File: config.mk
export PLATFORM = asap7
export DESIGN_NAME = controle_parametrizado
export DESIGN_NICKNAME = d
export VERILOG_FILES = /design/src/rtl/controle_parametrizado.sv
export SDC_FILE = /design/constraint.sdc
export NUM_CORES = 1
export LEC_CHECK = 0
export BUFFER_PORTS_ARGS = -buffer_cell BUFx2_ASAP7_75t_R
export CAP_MARGIN = 10
export CORE_ASPECT_RATIO = 1.25
export CORE_UTILIZATION = 32
export CORNER = TC
export CTS_BUF_LIST = BUFx4_ASAP7_75t_R BUFx8_ASAP7_75t_R
export DETAILED_ROUTE_END_ITERATION = 10
export GPL_TIMING_DRIVEN = 0
export SETUP_SLACK_MARGIN = 50.0
export SYNTH_ARGS = -nofsm -noshare
export SYNTH_HDL_FRONTEND = slang
export SYNTH_SLANG_ARGS = --single-unit
File: constraint.sdc
# times in ps, capacitances in fF
create_clock -name clock -period 260 [get_ports clock]
set_input_delay 39 -clock clock [delete_from_list [all_inputs] [get_ports clock]]
set_output_delay 39 -clock clock [all_outputs]
set_load 2 [all_outputs]
File: src/rtl/controle_parametrizado.sv
// Multi-cycle instruction sequencer: IDLE -> T1 -> T2 -> T3 with Moore-decoded datapath strobes.
// Optional macro CONTROLE_PARAMETRIZADO_FAST_EN: REP/LDI/OUT/NOP jump IDLE -> T3 directly.
module controle_parametrizado #(
  parameter int unsigned REG_BITS = 3,
  localparam int unsigned NREGS   = 2**REG_BITS,
  localparam int unsigned IW      = 3 + 2*REG_BITS
) (
  input  logic                clock,
  input  logic                resetn,
  input  logic [IW-1:0]       iin,
  input  logic                iin_valid,
  output logic                iin_ready,
  input  logic                hold,
  output logic [REG_BITS-1:0] reg_address,
  output logic [NREGS-1:0]    regs_enable,
  output logic                reg_a_enable,
  output logic [1:0]          alu_op_select,
  output logic                alu_output_enable,
  output logic                alu_output_select,
  output logic                imm_select,
  output logic                out_enable,
  output logic                busy,
  output logic                done
);

  typedef enum logic [1:0] {IDLE, T1, T2, T3} state_t;

  state_t              state, state_next;
  logic [2:0]          opcode;
  logic [REG_BITS-1:0] rx, ry;
  logic                accept;
  logic                skip_to_t3;

  assign iin_ready = (state == IDLE) && !hold;
  assign accept    = iin_valid && iin_ready;

`ifdef CONTROLE_PARAMETRIZADO_FAST_EN
  // Non-ALU opcodes need neither the A nor the G latch, so T1/T2 are skipped.
  assign skip_to_t3 = iin[IW-1];
`else
  assign skip_to_t3 = 1'b0;
`endif

  always_ff @(posedge clock or negedge resetn) begin
    if (!resetn) begin
      state  <= IDLE;
      opcode <= '0;
      rx     <= '0;
      ry     <= '0;
    end else begin
      state <= state_next;
      if (accept) begin
        {opcode, rx, ry} <= iin;
      end
    end
  end

  always_comb begin
    state_next = state;
    if (!hold) begin
      unique case (state)
        IDLE:    if (accept) state_next = skip_to_t3 ? T3 : T1;
        T1:      state_next = T2;
        T2:      state_next = T3;
        T3:      state_next = IDLE;
        default: state_next = IDLE;
      endcase
    end
  end

  always_comb begin
    logic is_alu, writes_reg;
    is_alu            = !opcode[2];
    writes_reg        = (opcode != 3'b100) && (opcode != 3'b110);
    reg_address       = (state == T1) ? rx : ry;
    alu_op_select     = opcode[2] ? 2'b11 : opcode[1:0];
    reg_a_enable      = (state == T1);
    alu_output_enable = (state == T2);
    busy              = (state != IDLE);
    done              = (state == T3);
    alu_output_select = 1'b0;
    imm_select        = 1'b0;
    out_enable        = 1'b0;
    regs_enable       = '0;
    if (state == T3) begin
      alu_output_select = is_alu;
      imm_select        = (opcode == 3'b101);
      out_enable        = (opcode == 3'b100);
      if (writes_reg) regs_enable[rx] = 1'b1;
    end
  end

endmodule

After elaboration in Yosys (flattened, before gate mapping)
Cells that the tools add are included.

cells by class
  order comparisons = 2
  equal/unequal tests = 8
  muxes and demuxes = 11
  bitwise gates (word level) = 1
  reductions and logical operators = 9

operator list
  operator                                                    count
  two-way mux 8 bit                                           2
  case mux 2 bit (4 select lines)                             1
  equality test 3 bit, second input constant                  2
  inequality test 3 bit, second input constant                2
  equality test 2 bit, second input constant                  2
  logical AND 1 bit                                           4
  less-than comparator 3 x 4 -> 1 bit, second input constant  1
  two-way mux 1 bit                                           4
  two-way mux 2 bit                                           2
  demux 1 bit (select 3 bit)                                  1
  >= comparator 3 x 1 -> 1 bit, second input constant         1
  two-way mux 3 bit                                           1
  equality test 2 x 1 -> 1 bit, second input constant         1
  zero test 1 bit                                             2
  zero test 2 bit                                             1
  inequality test 2 bit, second input constant                1
  AND reduction 2 bit                                         1
  nonzero test 2 bit                                          1
  inverter 1 bit                                              1

word-level totals
  input bits = 13
  logic and storage cells = 35
  output and inout bits = 21
  register bits after elaboration = 11

Logic depth before layout (Yosys ltp)
Gate-level depths: netlist (run 1).

  depth after elaboration = 6
  mapped depth = 6
  mapped depth without buffers = 4

Worst setup path after synthesis (run 1)
No wires, ideal clock.

  kind = flip-flop to output port
  from = register state[0]
  to = output port regs_enable[6]
  path slack = 36.9 ps
  buffers on the path = 0
  arrival time = 184.1 ps
  cell stages (with the launch flop) = 4
  required time = 221.0 ps
  cell sequence = DFFASRHQNx1 > NOR2x1 > OA211x2 > AND2x2

on the way
  cells in the longest elaborated chain, start to end = 2

ends and longest elaborated chain
  what                    line  text
  from (decl)             28    state_t state, state_next;
  from (signal assigned)  51    state <= state_next;
  equality test 2 bit     -
  via done                23    output logic done
  two-way mux 8 bit       85    if (state == T3) begin
  to (decl)               15    output logic [NREGS-1:0] regs_enable,

The timed path passes the listed nets, and every way through them passes these cells.

Worst setup path after layout (run 1)
  from = register state[0]
  to = output port iin_ready

on the way
  cells in the longest elaborated chain, start to end = 2

ends and longest elaborated chain
  what               line  text
  zero test 2 bit    34    assign iin_ready = (state == IDLE) && !hold;
  logical AND 1 bit  34
  to (decl)          12    output logic iin_ready,

No other way between the ends.

==> results of run 1 <==
==> per-stage QoR <==
step | area [um2] | util | hold WS (ps)
global route | 17.0 | 0.547 | 6.99
detailed placement | 14.6 | 0.468 | 43.1
global placement | 14.6 | 0.468 | 43.1
CTS | 16.4 | 0.527 | 6.08
finish | 17.0 | 0.547 | 5.18
floorplan | 10.8 | - | 17.8
==> repair_timing <==
action,4_1_cts,5_1_grt
gates resized for setup,21,15
setup endpoints to repair,29,30
pin swaps,2,5
hold endpoints to repair,11,0
setup buffers,9,1
hold buffers,1,0
==> sequential cells by signal, indices dropped and copies added, names as in the netlist <==
name	cells
rx	3
opcode	3
state	2
ry	3
==> synth_stat cells <==
| cell | instances |
|---|---|
| AND2x4 | 1 |
| INVx4 | 1 |
| OA211x2 | 3 |
| NOR2x1 | 3 |
| AND2x2 | 5 |
| XNOR2x2 | 1 |
| AO21x1 | 4 |
| TIEHIx1 | 1 |
| AND4x1 | 11 |
| OR3x1 | 1 |
| DFFASRHQNx1 | 11 |
| NAND2x1 | 3 |
| INVx1 | 14 |
| AND3x1 | 6 |
| BUFx2 | 3 |
| OA21x2 | 3 |
| BUFx6f | 2 |
| AO21x2 | 9 |
==> cell usage in the layout (no fill, tap or decap), drive strengths merged <==
cell type	n
XNOR2	1
TIEHI	11
OR3	1
OA21	3
BUF	53
AND2	6
OA211	3
NOR2	3
AND4	11
INV	15
AND3	6
NAND2	3
AO21	13
DFFASRHQN	11
==> cell type report <==
cell class              count  area, um2  area share
inverters                  15      0.714      0.0419
flip-flops and latches     11       4.17       0.245
clock buffers               4      0.408      0.0240
repair buffers             44       4.18       0.246
plain buffers               5      0.583      0.0342
multi-input cells          50       5.16       0.303
well taps                  46       1.34      0.0787
tie cells                  11      0.481      0.0282
==> kinds of logic after synthesis <==
| group | Yosys count |
|---|---|
| xor gates and xnor gates | 1 |
| buffers and inverters | 20 |
| AOI/OAI and AO/OA | 19 |
| and+or+nand+nor | 30 |
| other | 1 |
| DFF | 11 |
==> critical path, delay by kind of cell (launching register included) <==
| family | cells | cell delay, ps |
|---|---|---|
| buffers and inverters | 3 | 64 |
| DFF | 1 | 77 |
| and+or+nand+nor | 2 | 37 |
==> metal layers <==
layer,global-route usage,share of wire,up-vias
M4,0.0120,0.074,17
M2,0.0977,0.34,465
M7,0,0,-
M5,0.0333,0.087,0
M6,0,0,0
M1,-,-,380
M3,0.111,0.49,44
==> power by group through the flow <==
stage	Combinational, mW	Sequential, mW	Clock [mW]
2_1_floorplan	0.149	0.109	0
3_3_place_gp	0.198	0.111	0
3_5_place_dp	0.199	0.112	0
4_1_cts	0.250	0.108	0.0439
5_1_grt	0.283	0.110	0.0465
6_report	0.270	0.108	0.0436
==> worst max-delay path by stage <==
stage	from	to	cells after the start
final	state[0]$_DFFE_PN0P_	iin_ready	5
after global routing	state[0]$_DFFE_PN0P_	regs_enable[7]	4
after CTS	state[0]$_DFFE_PN0P_	reg_address[1]	4
after detailed placement	state[0]$_DFFE_PN0P_	regs_enable[7]	4
after global placement	state[0]$_DFFE_PN0P_	regs_enable[6]	4
after floorplan	state[0]$_DFFE_PN0P_	regs_enable[6]	3
==> results.toml, run 1 <==
[timing]
worst_slew_pin_slew_ps = 56.0
fmax_mhz = 3760
rsz0062_at_grt = "true"
setup_violations = 9
max-slew-margin-rel = 0.825
drv_slew = 0
fin_skew_ps = 2.26
tns_ps = -32.5
finalCritPeriodShare = 1.02
finalHoldViolations = 0
min_period_ps = 266
worst_slack_ps = -6.26

[layout]
antennaDiodeCount = 0
fin_nets = 154
finalNonFillerCells = 186
area_delta_synth_final_pct = 64.6
nFillCells = 179
layout-drive-gt1-share = 0.564

[routing]
ant_nets = 0
first_iter_violations = 22
drc = 0
routedLengthm2_um = 79
firstDrtPassIters = 2
wl_um = 231
vias = 906
vias_per_cell = 4.87
wl_m3_um = 113
wl_per_cell_um = 1.24
wl_m4_um = 17

[floorplanning]
io_pins = 34
die_w_um = 7.09
dieHeight_um = 8.36
core_area_um2 = 31.2
rows = 23
initial_core_util = 0.332
die_area_um2 = 59.2

[global_routing]
grt_pass1_vias = 955
grt_max_degree = 12
grt-ovfl-total = 0
grt_pass1_wl_um = 398
track_usage = 0.0522

[setup_path]
r2r-start = "state[0]$_DFFE_PN0P_"
r2r_slack_ps = 27
arrival_ps = 227
crit_path_top_delay_cell = "DFFASRHQNx1"
required_ps = 221
endpoint_kind = "primary output"
path_max_fanout = 3
start_kind = "register"
worstSetupPathType = "reg -> out"
r2r_end = "opcode[0]$_DFFE_PN0P_"
worst_r2r_path_depth = 7
path_cells = "BUFx3 -> AND2x4 -> BUFx6f -> AND2x4 -> BUFx6f"
critPathMaxStageDelay_ps = 77

[logic_synthesis]
synth_top_area_cell = "DFFASRHQNx1"
synth-simple-area-share = 0.275
netlist_area_um2 = 10.4
synth-seq-cells = 11
synth_top_area_frac = 0.403
synth-compound-area-share = 0.186
ys_types = 18
synth_fa_ha_area_frac = 0
postSynthCellCount = 82
seq_area_frac_synth = 0.403
synthXorXnorAreaFrac = 0.0155
synth_comb_area_leader = "simple AND/OR/NAND/NOR gates"
ys_warn_count = 1
synth_area_per_cell_um2 = 0.126
synthTopCellsByArea = "DFFASRHQNx1 (40%), AND4x1 (11%), AO21x2 (8.9%)"

[clock_tree]
insertion_delay_ps = 48
cts_root_buf = "BUFx4"
clk_pin_slew_ps = 16
cts_tree = "done"
cts_buffer_depth = 2
cts_buffers = 3
clkSinkCount = 11
h-tree-depth = 1

[power_and_ir_drop]
combPwrFrac = 0.640
p_sw_uw = 151
power_frac_seq = 0.256
vdd_ir_drop_max_mv = 10.2
sw_frac_of_total = 0.358
totalPowerFinal_uw = 422
internal-power_uw = 271
clock_power_share = 0.103
power.density_nw_per_um2 = 24800
leakagePower_nw = 14.9

[placed_design]
io_buffer_count = 33
dpl_worst_slack_ps = 21.3
dp_hpwl_um = 185
gp_congestion = 0.458
dpl.cell_count = 171

[run]
cap_violations = 0

[hold_path]
hold_path.class = "in -> async"

[run_status]
outcome = "complete, but fails checks"
violations = "setup timing"
No activity file was read; power rests on OpenSTA's default activity.
==> run 2: changes to the inputs <==
--- a/config.mk
+++ b/config.mk
@@ -13,6 +13,7 @@
 export CTS_BUF_LIST = BUFx4_ASAP7_75t_R BUFx8_ASAP7_75t_R
 export DETAILED_ROUTE_END_ITERATION = 10
 export GPL_TIMING_DRIVEN = 0
+export REMOVE_ABC_BUFFERS = 1
 export SETUP_SLACK_MARGIN = 50.0
 export SYNTH_ARGS = -nofsm -noshare
 export SYNTH_HDL_FRONTEND = slang
==> results.toml, run 2 (synthesis gave the netlist of run 1 again) <==
[global_routing]
grt_pass1_vias = 935
grt-ovfl-total = 0
grt_max_degree = 12
grt_pass1_wl_um = 402
track_usage = 0.0545

[hold_path]
hold_path.class = "in -> async"

[routing]
wl_m3_um = 133
wl_m4_um = 20
routedLengthm2_um = 84
drc = 0
vias = 949
vias_per_cell = 5.21
wl_per_cell_um = 1.41
wl_um = 256
firstDrtPassIters = 2
first_iter_violations = 4
ant_nets = 0

[floorplanning]
initial_core_util = 0.332
rows = 23
core_area_um2 = 31.2
die_w_um = 7.09
die_area_um2 = 59.2
io_pins = 34
dieHeight_um = 8.36

[clock_tree]
clk_pin_slew_ps = 16
insertion_delay_ps = 48
cts_buffers = 3
cts_buffer_depth = 2
cts_root_buf = "BUFx4"
clkSinkCount = 11
cts_tree = "done"
h-tree-depth = 1

[placed_design]
gp_congestion = 0.466
dpl_worst_slack_ps = 0.539
dpl.cell_count = 166
postPlaceCellArea_um2 = 14.0
io_buffer_count = 33
dp_hpwl_um = 191

[setup_path]
r2r_end = "rx[0]$_DFFE_PN0P_"
crit_path_top_delay_cell = "DFFASRHQNx1"
endpoint_kind = "primary output"
critPathMaxStageDelay_ps = 65
arrival_ps = 220
r2r-start = "state[0]$_DFFE_PN0P_"
r2r_slack_ps = 29
start_kind = "register"
required_ps = 221
path_cells = "BUFx3 -> BUFx6f -> AND2x4 -> AND2x4 -> BUFx6f"
path_max_fanout = 3
path_buf_inv = 3
crit_family = "flip-flops"
worst_r2r_path_depth = 7
worstSetupPathType = "reg -> out"

[power_and_ir_drop]
power_frac_seq = 0.260
clock_power_share = 0.106
totalPowerFinal_uw = 417
leakagePower_nw = 14.8
p_sw_uw = 153
vdd_ir_drop_max_mv = 9.44
internal-power_uw = 263
combPwrFrac = 0.633
sw_frac_of_total = 0.368
power.density_nw_per_um2 = 24800

[timing]
finalCritPeriodShare = 0.996
worst_slack_ps = 1.03
finalHoldViolations = 0
min_period_ps = 259
drv_slew = 0
worst_slew_pin_slew_ps = 81.0
rsz0062_at_grt = "true"
fin_skew_ps = 2.10
setup_violations = 0
max-slew-margin-rel = 0.747
fmax_mhz = 3860

[layout]
nFillCells = 183
fin_nets = 150
finalInstanceArea_um2 = 16.8
layout-drive-gt1-share = 0.559
mostFrequentLayoutCells = "BUFx2 (17), BUFx3 (14), BUFx6f (14)"
area_delta_synth_final_pct = 62.0
finalNonFillerCells = 182
reg_top3 = "opcode: 3 flops, rx: 3 flops, ry: 3 flops"
multi_input_area_um2 = 5.12
final_common_cell = "BUFx2"
antennaDiodeCount = 0
seqCellArea_um2 = 4.17

[run_status]
outcome = "completed"

[run]
cap_violations = 0
==> run 2: timing repair <==
item                                    in CTS  in global routing
pin swaps                                    6                 13
endpoints found under the hold margin       11                  0
endpoints found under the setup margin      30                 31
resized for setup                           34                 11
setup buffers                               10                  1
hold buffers                                 1                  0
gates cloned                                 0                  0
==> run 2: per-stage QoR <==
stage           util  setup TNS [ps]  hold WS [ps]
4_1_cts        0.523               0          5.99
3_3_place_gp   0.450               0          43.4
5_1_grt        0.538           -5.12          7.17
3_5_place_dp   0.450               0          43.4
2_1_floorplan      -               0          17.8
6_report       0.538               0          4.99
==> run 2: area by class of cell <==
| cell class | count | share of cell area |
|---|---|---|
| multi-input combinational | 50 | 0.305 |
| inverter | 15 | 0.0443 |
| timing repair buffer | 45 | 0.269 |
| tie | 11 | 0.0287 |
| sequential | 11 | 0.249 |
| tap | 46 | 0.0800 |
| clock buffer | 4 | 0.0243 |
==> run 2: worst register-to-register path, stage delays in order (launching register included) <==
cell         delay, ps
DFFASRHQNx1         63
BUFx3               26
BUFx6f              18
AND2x4              23
BUFx6f              19
BUFx6f              16
AND4x1              31
AO21x2              18
==> run 2: worst max path at each step <==
stage	startpoint	end	slack (ps)	depth (start not counted)
floorplan	state[1]$_DFFE_PN0P_	regs_enable[6]	26	3
global placement	state[1]$_DFFE_PN0P_	regs_enable[6]	2	4
detailed placement	state[1]$_DFFE_PN0P_	regs_enable[6]	0.5	4
CTS	state[1]$_DFFE_PN0P_	regs_enable[7]	3	4
global route	state[0]$_DFFE_PN0P_	iin_ready	-3	5
finish	state[0]$_DFFE_PN0P_	iin_ready	1	5
==> run 2: per-layer routing <==
metal  GRT usage  vias up  part of all wire
M6             0        0                 0
M3         0.117       54              0.52
M4        0.0233       20             0.078
M1             -      372                 -
M2        0.0924      503              0.33
M7             0        -                 0
M5        0.0325        0             0.070
==> run 2: power groups by stage <==
stage	registers, mW	logic [mW]	clock network, mW
final	0.108	0.264	0.0444
after CTS	0.108	0.248	0.0443
after floorplan	0.113	0.132	0
after global placement	0.116	0.180	0
after detailed placement	0.117	0.182	0
after global routing	0.110	0.274	0.0458
==> run 3: changes to the inputs <==
--- a/config.mk
+++ b/config.mk
@@ -5,6 +5,7 @@
 export SDC_FILE = /design/constraint.sdc
 export NUM_CORES = 1
 export LEC_CHECK = 0
+export ABC_AREA = 1
 export BUFFER_PORTS_ARGS = -buffer_cell BUFx2_ASAP7_75t_R
 export CAP_MARGIN = 10
 export CORE_ASPECT_RATIO = 1.25
==> results.toml, run 3 <==
[floorplanning]
die_area_um2 = 65.7
dieHeight_um = 8.82
rows = 24
die_w_um = 7.45
io_pins = 34
initial_core_util = 0.340
core_area_um2 = 35.0

[logic_synthesis]
netlist_area_um2 = 11.9
synth-seq-cells = 11
synth_ff_type = "DFFASRHQNx1"
synthTopCellsByCount = "INVx1 (13), NAND2x1 (13), DFFASRHQNx1 (11)"
seq_area_frac_synth = 0.350
synthTopCellsByArea = "DFFASRHQNx1 (35%), NAND3x1 (13%), OAI21x1 (9.8%)"
ys_warn_count = 1
synth_area_per_cell_um2 = 0.134
synth_top_area_cell = "DFFASRHQNx1"
synth_top_area_frac = 0.350
postSynthCellCount = 89
ys_types = 17
synthArstFlopShare = 1.00

[setup_path]
worstSetupPathType = "reg -> out"
arrival_ps = 224
path_cells = "BUFx6f -> NOR2x2 -> NOR2x1 -> AO21x1 -> BUFx3"
critPathMaxStageDelay_ps = 65
endpoint_kind = "primary output"
start_kind = "register"
crit_path_top_delay_cell = "DFFASRHQNx1"
path_buf_inv = 2
path_max_fanout = 7
required_ps = 221
crit_family = "flip-flops"

[run]
cap_violations = 0

[clock_tree]
cts_root_buf = "BUFx4"
clk_pin_slew_ps = 16
clkSinkCount = 11
cts_tree = "done"
insertion_delay_ps = 48
cts_buffer_depth = 2
h-tree-depth = 1
cts_buffers = 3

[global_routing]
grt_pass1_wl_um = 436
track_usage = 0.0536
grt_pass1_vias = 982
grt_max_degree = 12
grt-ovfl-total = 0

[routing]
wl_per_cell_um = 1.42
drc = 0
wl_um = 282
vias = 1010
wl_m3_um = 153
first_iter_violations = 11
wl_m4_um = 18
firstDrtPassIters = 2
routedLengthm2_um = 86
vias_per_cell = 5.08
ant_nets = 0

[run_status]
violations = "setup timing"
outcome = "complete, but fails checks"

[placed_design]
gp_congestion = 0.479
dpl_worst_slack_ps = 6.95
dp_hpwl_um = 191
io_buffer_count = 33
postPlaceCellArea_um2 = 15.8

[hold_path]
hold_path.class = "in -> async"

[layout]
reg_top3 = "opcode: 3 flops, rx: 3 flops, ry: 3 flops"
area_delta_synth_final_pct = 66.7
antennaDiodeCount = 0
layout-drive-gt1-share = 0.470
nFillCells = 196
final_util = 0.567
seqCellArea_um2 = 4.17
mostFrequentLayoutCells = "BUFx3 (28), BUFx2 (15), INVx1 (12), NAND2x1 (12)"
finalInstanceArea_um2 = 19.8
final_common_cell = "BUFx3"
fin_nets = 165
multi_input_area_um2 = 7.99

[timing]
whs_ps = 5.64
setup_violations = 3
rsz0062_at_grt = "true"
min_period_ps = 263
fin_skew_ps = 1.41
max-slew-margin-rel = 0.644
fmax_mhz = 3810
worst_slew_pin_slew_ps = 114
tns_ps = -3.75
worst_slack_ps = -2.75
finalHoldViolations = 0
drv_slew = 0
finalCritPeriodShare = 1.01

[power_and_ir_drop]
leakagePower_nw = 15.7
power.density_nw_per_um2 = 25200
vdd_ir_drop_max_mv = 9.31
-- run 3: changes by cell type after synthesis, moves of 5 or more --
| cell | delta |
|---|---|
| OAI21x1 | +10 |
| NAND3x1 | +10 |
| AO21x2 | -9 |
| AND3x1 | -6 |
| NOR2x1 | +5 |
| NAND2x1 | +10 |
-- run 3: routing by layer --
layer  up-vias  track usage  share of wire
M3          56        0.116           0.54
M4          24       0.0135          0.064
M1         403            -              -
M7           -            0              0
M5           0       0.0388          0.085
M2         527       0.0922           0.30
M6           0            0              0
-- run 3: timing repair --
action,in CTS,in global routing
setup buffers,13,2
gates resized for setup,22,19
gates cloned,1,1
endpoints found under the hold margin,11,0
pin swaps,10,11
endpoints found under the setup margin,28,29
hold buffers,1,0
-- run 3: cells by family after synthesis --
family                    after synthesis  synth area share
buffers and inverters                  16            0.0735
other                                   1           0.00368
and+or+nand+nor                        46             0.426
DFF                                    11             0.350
xor gates and xnor gates                1            0.0135
AOI/OAI and AO/OA                      14             0.132
-- run 3: layout make-up --
type / instances / share of cell area
timing repair buffer: 50 / 0.242
inverter: 13 / 0.0294
tie: 11 / 0.0243
multi-input combinational: 62 / 0.403
clock buffer: 4 / 0.0206
tap: 48 / 0.0706
sequential: 11 / 0.210
-- run 3: through the flow --
stage	std cells	total power [mW]
finish	199	0.501
global route	199	0.520
CTS	196	0.472
detailed placement	177	0.351
global placement	177	0.347
floorplan	96	0.288
-- run 3: final timing paths --
kind	startpoint	to	slack, ps	depth (start not counted)
setup reg to reg	state[0]$_DFFE_PN0P_	state[0]$_DFFE_PN0P_	49	6
setup / recovery	state[0]$_DFFE_PN0P_	reg_address[1]	-3	5
max in group asynchronous	resetn	state[1]$_DFFE_PN0P_	240	2
min in group clock	hold	state[1]$_DFFE_PN0P_	11	2
hold / removal	resetn	opcode[2]$_DFFE_PN0P_	6	2
hold reg to reg	ry[2]$_DFFE_PN0P_	ry[2]$_DFFE_PN0P_	72	3
-- run 3: power by group --
group,total (mW),internal [mW],switching [mW]
registers,0.113,0.0879,0.0254
logic,0.342,0.164,0.178
clock network,0.0453,0.0275,0.0179
